===== config.mk =====
export PLATFORM = asap7
export DESIGN_NAME = skinny_sbox_layer_ctrl
export DESIGN_NICKNAME = d
export VERILOG_FILES = /design/src/rtl/skinny_sbox_layer_ctrl.sv
export SDC_FILE = /design/constraint.sdc
export NUM_CORES = 1
export LEC_CHECK = 0
export BUFFER_PORTS_ARGS = -buffer_cell BUFx2_ASAP7_75t_R
export CAP_MARGIN = 10
export CORE_ASPECT_RATIO = 1.5
export CORE_MARGIN = 1
export CORE_UTILIZATION = 48
export CORNER = TC
export CTS_BUF_LIST = BUFx4_ASAP7_75t_R BUFx8_ASAP7_75t_R
export DETAILED_ROUTE_END_ITERATION = 7
export GPL_TIMING_DRIVEN = 0
export PLACE_DENSITY = 0.78
export SLEW_MARGIN = 20
export SYNTH_ARGS = -nofsm -noshare
export SYNTH_HDL_FRONTEND = slang
export SYNTH_SLANG_ARGS = --single-unit

===== constraint.sdc =====
# times in ps, capacitances in fF
create_clock -name clk -period 710 [get_ports clk]
set_input_delay 35.5 -clock clk [delete_from_list [all_inputs] [get_ports clk]]
set_output_delay 35.5 -clock clk [all_outputs]
set_load 5 [all_outputs]

===== src/rtl/skinny_sbox_layer_ctrl.sv =====
// Byte-serial driver for the two-share masked SKINNY-128 S-box layer: streams the
// state MSB byte first through the S-box and shifts the output shares back in.

module skinny_share_lane (
  input  logic         clk,
  input  logic         rst_n,
  input  logic         load,
  input  logic         issue,
  input  logic         capture,
  input  logic [127:0] din,
  input  logic [7:0]   sb_out,
  output logic [127:0] sh,
  output logic [7:0]   sb_in
);
  always_ff @(posedge clk or negedge rst_n) begin
    if (!rst_n)       sh <= '0;
    else if (load)    sh <= din;
    else if (capture) sh <= {sh[119:0], sb_out};
  end

  // S-box input is registered so it stays stable for the whole evaluation
  always_ff @(posedge clk or negedge rst_n) begin
    if (!rst_n)     sb_in <= '0;
    else if (issue) sb_in <= sh[127:120];
  end
endmodule

module skinny_sbox_layer_ctrl #(
  parameter int SBOX_LAT = 2
) (
  input  logic         clk,
  input  logic         rst_n,
  input  logic         start,
  input  logic [127:0] state_0_i,
  input  logic [127:0] state_1_i,
  output logic         busy,
  output logic         done,
  output logic [127:0] state_0_o,
  output logic [127:0] state_1_o,
  input  logic [75:0]  rnd_i,
  input  logic         rnd_valid_i,
  output logic         rnd_ready_o,
  output logic [7:0]   sb_in_0,
  output logic [7:0]   sb_in_1,
  output logic [75:0]  sb_rnd,
  input  logic [7:0]   sb_out_0,
  input  logic [7:0]   sb_out_1
);
  localparam int NUM_SHARES = 2;
  localparam logic [2:0] LAT_LAST = 3'(SBOX_LAT - 1);

  if (SBOX_LAT < 1 || SBOX_LAT > 7) begin : g_bad_lat
    $error("SBOX_LAT must be in 1..7");
  end

  typedef enum logic [1:0] {IDLE, FETCH, EVAL, DONE} state_t;

  state_t state, state_nxt;
  logic [3:0] byte_idx;
  logic [2:0] lat_cnt;
  logic       load, issue, capture, lat_last;

  logic [NUM_SHARES-1:0][127:0] sh, din;
  logic [NUM_SHARES-1:0][7:0]   sb_in, sb_out;

  assign lat_last = (lat_cnt == LAT_LAST);
  assign load     = (state == IDLE)  && start;
  assign issue    = (state == FETCH) && rnd_valid_i;
  assign capture  = (state == EVAL)  && lat_last;

  assign din    = {state_1_i, state_0_i};
  assign sb_out = {sb_out_1, sb_out_0};

  // one lane per share; shares never meet inside this block
  for (genvar g = 0; g < NUM_SHARES; g++) begin : g_lane
    skinny_share_lane u_lane (
      .clk     (clk),
      .rst_n   (rst_n),
      .load    (load),
      .issue   (issue),
      .capture (capture),
      .din     (din[g]),
      .sb_out  (sb_out[g]),
      .sh      (sh[g]),
      .sb_in   (sb_in[g])
    );
  end

  assign state_0_o = sh[0];
  assign state_1_o = sh[1];
  assign sb_in_0   = sb_in[0];
  assign sb_in_1   = sb_in[1];

  always_ff @(posedge clk or negedge rst_n) begin
    if (!rst_n) state <= IDLE;
    else        state <= state_nxt;
  end

  always_comb begin
    state_nxt = state;
    case (state)
      IDLE:    if (start) state_nxt = FETCH;
      FETCH:   if (rnd_valid_i) state_nxt = EVAL;
      EVAL:    if (lat_last) state_nxt = (byte_idx == 4'd15) ? DONE : FETCH;
      DONE:    state_nxt = IDLE;
      default: state_nxt = IDLE;
    endcase
  end

  always_comb begin
    busy        = (state != IDLE);
    done        = (state == DONE);
    rnd_ready_o = (state == FETCH);
  end

  always_ff @(posedge clk or negedge rst_n) begin
    if (!rst_n)       byte_idx <= '0;
    else if (load)    byte_idx <= '0;
    else if (capture) byte_idx <= byte_idx + 4'd1;
  end

  always_ff @(posedge clk or negedge rst_n) begin
    if (!rst_n)              lat_cnt <= '0;
    else if (issue)          lat_cnt <= '0;
    else if (state == EVAL)  lat_cnt <= lat_cnt + 3'd1;
  end

  // one randomness word per S-box evaluation
  always_ff @(posedge clk or negedge rst_n) begin
    if (!rst_n)     sb_rnd <= '0;
    else if (issue) sb_rnd <= rnd_i;
  end
endmodule


Word level (Yosys, flattened, before mapping) --
Cells that the tools add are included.
Storage, ports and cells: output and inout bits 351, bits of input ports 352, register bits after elaboration 357
Cells by class: $add $sub $neg 2, multiplexer cells 13, reduce and logical (&&, ||, !) cells 8, equal/unequal tests 8
Operators with widths (count):
- $mux W128 | 4
- $mux W2 | 4
- $mux W4 | 2
- $pmux W2 S4 | 1
- $mux W3 | 2
- $ne A2 B2 Y1 const B | 3
- $reduce_bool A2 Y1 | 3
- $add A4 B1 Y4 const B | 1
- $eq A2 B2 Y1 const B | 2
- $eq A4 B4 Y1 const B | 1
- $add A3 B1 Y3 const B | 1
- $eq A3 B1 Y1 const B | 1
- $logic_and A1 B1 Y1 | 3
- $reduce_and A3 Y1 | 1
- $eq A2 B1 Y1 const B | 1
- $logic_not A2 Y1 | 1

Depth between registers and ports, before layout --
depth in word-level cells 4, mapped depth 8, mapped depth without buffers 4

Modules after synthesis --
A second synthesis with hierarchy kept.
Unflattened totals: cell total of the unflattened synthesis 1859, area total of the unflattened synthesis 267.762 um^2
Modules (own cells, without submodules):
- skinny_share_lane | area each 105.428 um^2, cells an instance 741, instances 2
- skinny_sbox_layer_ctrl | area each 56.906 um^2, cells an instance 377, instances 1

Least setup slack after synthesis --
Ideal clock, no wire load.
path kind register to register, from register lat_cnt[0], to register g_lane[0].u_lane.sh[112], setup slack 433.7 ps, buffers on the path 2, stages on the path, launching flop included 7, required time 690.2 ps, arrival time 256.5 ps, path through DFFASRHQNx1 > INVx1 > AND5x2 > BUFx2 > BUFx2 > AO22x1 > AO21x1
On the way: cells in the longest elaborated chain, start to end 3
RTL lines:
- start, declared | RTL line 60 | logic [2:0] lat_cnt;
- start signal, assigned | RTL line 125 | else if (state == EVAL) lat_cnt <= lat_cnt + 3'd1;
- $eq A3 B1 Y1 | RTL line 66 | assign lat_last = (lat_cnt == LAT_LAST);
- $logic_and A1 B1 Y1 | RTL line 69 | assign capture = (state == EVAL) && lat_last;
- $reduce_bool A2 Y1 (no line)
- end signal, assigned | RTL line 17 | else if (load) sh <= din;
- end signal, assigned | RTL line 18 | else if (capture) sh <= {sh[119:0], sb_out};
- end, declared | RTL line 12 | output logic [127:0] sh,
Every way passes these cells. A chain may end at the register's enable or synchronous reset.

Worst setup path after layout --
from register lat_cnt[0], to register g_lane[0].u_lane.sh[49]
The elaborated chain is that of the path after synthesis.

==> metrics.txt <==
GRT Resource Usage Total 16.7%; WP data required 776 ps; hold slack 4.61 ps; post-cts sizing count 0; Clk Latency, worst-skew pair between 80 and 90 ps; largest net degree at the start of global routing 82; diode count 0; FMAX 2960 MHz; Die X-Extent 20.3 um; Worst Setup End Kind flop; vias in the first global route 21,500; most common cell after layout, fill and taps aside BUFx2; share of cells above drive strength 1 45.7%; Mapped Area 242 um2; Post-CTS Setup Inserts 0; Synth Area per Inst 0.151 um2; maxcap violations 0; xor/xnor share of the synthesized area 0.0663%; via count 23,300; H-tree depth 2; PD cells 10,000 mW/mm2; post-route minimum period 338 ps; Seq/Total Area, Yosys 55.9%; area of the die 600 um2; cts bufs inserted 40; largest family of logic cells by synthesized area compound AO/OA/AOI/OAI gates; final worst setup slack 372 ps; first-pass GRT wire length 12.5 mm; initial DRC count between 500 and 600; Hold Crit Class in -> reg; Hold-fix buffers, CTS 409; CP delay by family, top buffers and inverters; post-synthesis adder-cell area fraction 0%; DR WL/cell approximately 2.6 um; critical path data arrival time 404 ps; worst-path fanout max 10; Static Leak 252 nW; Filler Cells Inserted 2,158; peak supply drop between 4 and 5 mV; Starting Density approximately 48%; setup TNS 0 ps; setup violators final 0; commonest non-fill, non-tap cells in the layout BUFx2 (1,198), DFFASRHQNx1 (357), TIEHIx1 (357); Placement Setup Slack 380 ps; Port Buf Inserts about 700; Yosys cell types 26; gr ovfl total 0; Yosys Warn Count 1; routability cong. 0.645; P&R area growth vs syn 47.9%; critical path type reg -> reg; Tcrit/Tclk final between 40% and 50%; std cell rows 101; Core ar. between 400 and 500 um2; ANT nets after route 0; nets@finish about 3,500; largest buffer count on any clock path 3; Die Y 29.5 um; crit path launch type flop; RSZ-0062 raised after global routing false; DRT Pass-1 Iters 4; Final Hold Fails 0; post-synthesis compound-gate area fraction 26.0%; CP bufs+invs 3; # clock sinks 357; Simple-Gate Fraction of Synth Area 7.01%; Vias/cell ~7; Slowest-stage cell, CP DFFASRHQNx1; flops & latches, synth 357; CP cell instances INVx1, AND5x2, BUFx3, BUFx2, AO22x1, AO21x1; hpwl dp approximately 6.5 mm; CTS tree done; clk_skew slightly above 6 ps; cell count after synthesis 1,601; WL final 8.61 mm; max_slew headroom between 40% and 50%; Pins Over Slew Limit 0; Crit path largest cell delay 79 ps; Reg clk slew, reported paths around 17 ps; worst slew pin tran 168 ps; root buffer cell BUFx8; Residual DRC 0; # IOs 703; outcome finished clean
==> cells in the mapped netlist <==
master	instances	area, um2
OAI21x1	7	0.816
BUFx3	4	0.350
BUFx6f	4	0.583
AND5x2	1	0.292
INVx1	353	15.4
XNOR2x2	1	0.160
INVx3	1	0.0729
NAND2x1	40	3.50
AOI21x1	14	1.63
BUFx2	88	6.42
OA21x2	16	1.63
DFFASRHQNx1	357	135
OR3x1	56	4.90
BUFx4f	8	0.933
BUFx12f	11	2.89
NOR2x1	2	0.175
OR4x1	4	0.408
AND3x1	5	0.437
OA211x2	35	4.08
TIEHIx1	1	0.0437
OAI22x1	14	2.04
AO21x1	288	25.2
AND2x4	1	0.146
AND4x1	1	0.102
AND2x2	80	7.00
AO22x1	209	27.4
==> kinds of logic after synthesis <==
logic type             count (synthesis)
other                                  1
flip-flops                           357
XOR/XNOR                               1
buffers and inverters                469
AND/OR/NAND/NOR                      190
AO/OA/AOI/OAI                        583
==> power breakdown <==
group / leakage [nW] / switching [mW] / internal [mW]
Clock: 14.4 / 0.209 / 0.284
Sequential: 61.5 / 0.108 / 0.998
Combinational: 176 / 1.24 / 0.754
Total: 252 / 1.56 / 2.04
==> worst paths after layout <==
path	startpoint	end	slack [ps]	cells after the start
worst max-delay path	lat_cnt[0]	g_lane[0].u_lane.sh[49]	372	6
worst max register to register	lat_cnt[0]	g_lane[0].u_lane.sh[49]	372	6
worst min-delay path	state_1_i[81]	g_lane[1].u_lane.sh[81]	5	4
worst min register to register	g_lane[0].u_lane.sh[124]	g_lane[0].u_lane.sh[124]	63	1
max in group asynchronous	rst_n	g_lane[1].u_lane.sh[77]	559	5
min in group asynchronous	rst_n	g_lane[0].u_lane.sh[81]	5	4
==> per-layer routing <==
metal  wire length (um)  track usage, %  vias to the layer above
M1                    -               -                     7948
M2                 2280            34.1                    12100
M3                 4050            33.8                     2843
M4                 1780            9.06                      439
M5                  486            5.62                       12
M6                    4          0.0208                        6
M7                   12           0.177                        -
==> metrics by stage <==
| stage | instances | util [%] | total power, mW | cell area (um2) |
|---|---|---|---|---|
| global route | 3347 | 71.7 | 3.68 | 358 |
| detailed placement | 2865 | 63.4 | 3.02 | 316 |
| CTS | 3345 | 71.5 | 3.56 | 357 |
| floorplan | 1957 | - | 2.46 | 258 |
| global placement | 2861 | 63.0 | 3.01 | 315 |
| finish | 3347 | 71.7 | 3.60 | 358 |
==> state kept, by name (all words and copies together) (netlist names) <==
name,cells
sb_rnd,76
g_lane.u_lane.sb_in,16
state,2
lat_cnt,3
byte_idx,4
g_lane.u_lane.sh,256
==> worst register-to-register path, stage by stage (launching register included) <==
cell and delay (ps):
DFFASRHQNx1 79, INVx1 34, AND5x2 59, BUFx3 45, BUFx2 44, AO22x1 39, AO21x1 21
==> layout make-up <==
class | instances | area, um2 | area share (%)
tap | 202 | 5.89 | 1.65
buffer | 115 | 11.2 | 3.12
sequential | 357 | 135 | 37.8
clock inverter | 5 | 0.335 | 0.0937
tie | 357 | 15.6 | 4.36
multi-input combinational | 774 | 79.9 | 22.3
timing repair buffer | 1117 | 83.5 | 23.3
clock buffer | 66 | 10.5 | 2.94
inverter | 354 | 15.5 | 4.34
No activity file was read; power rests on OpenSTA's default activity.
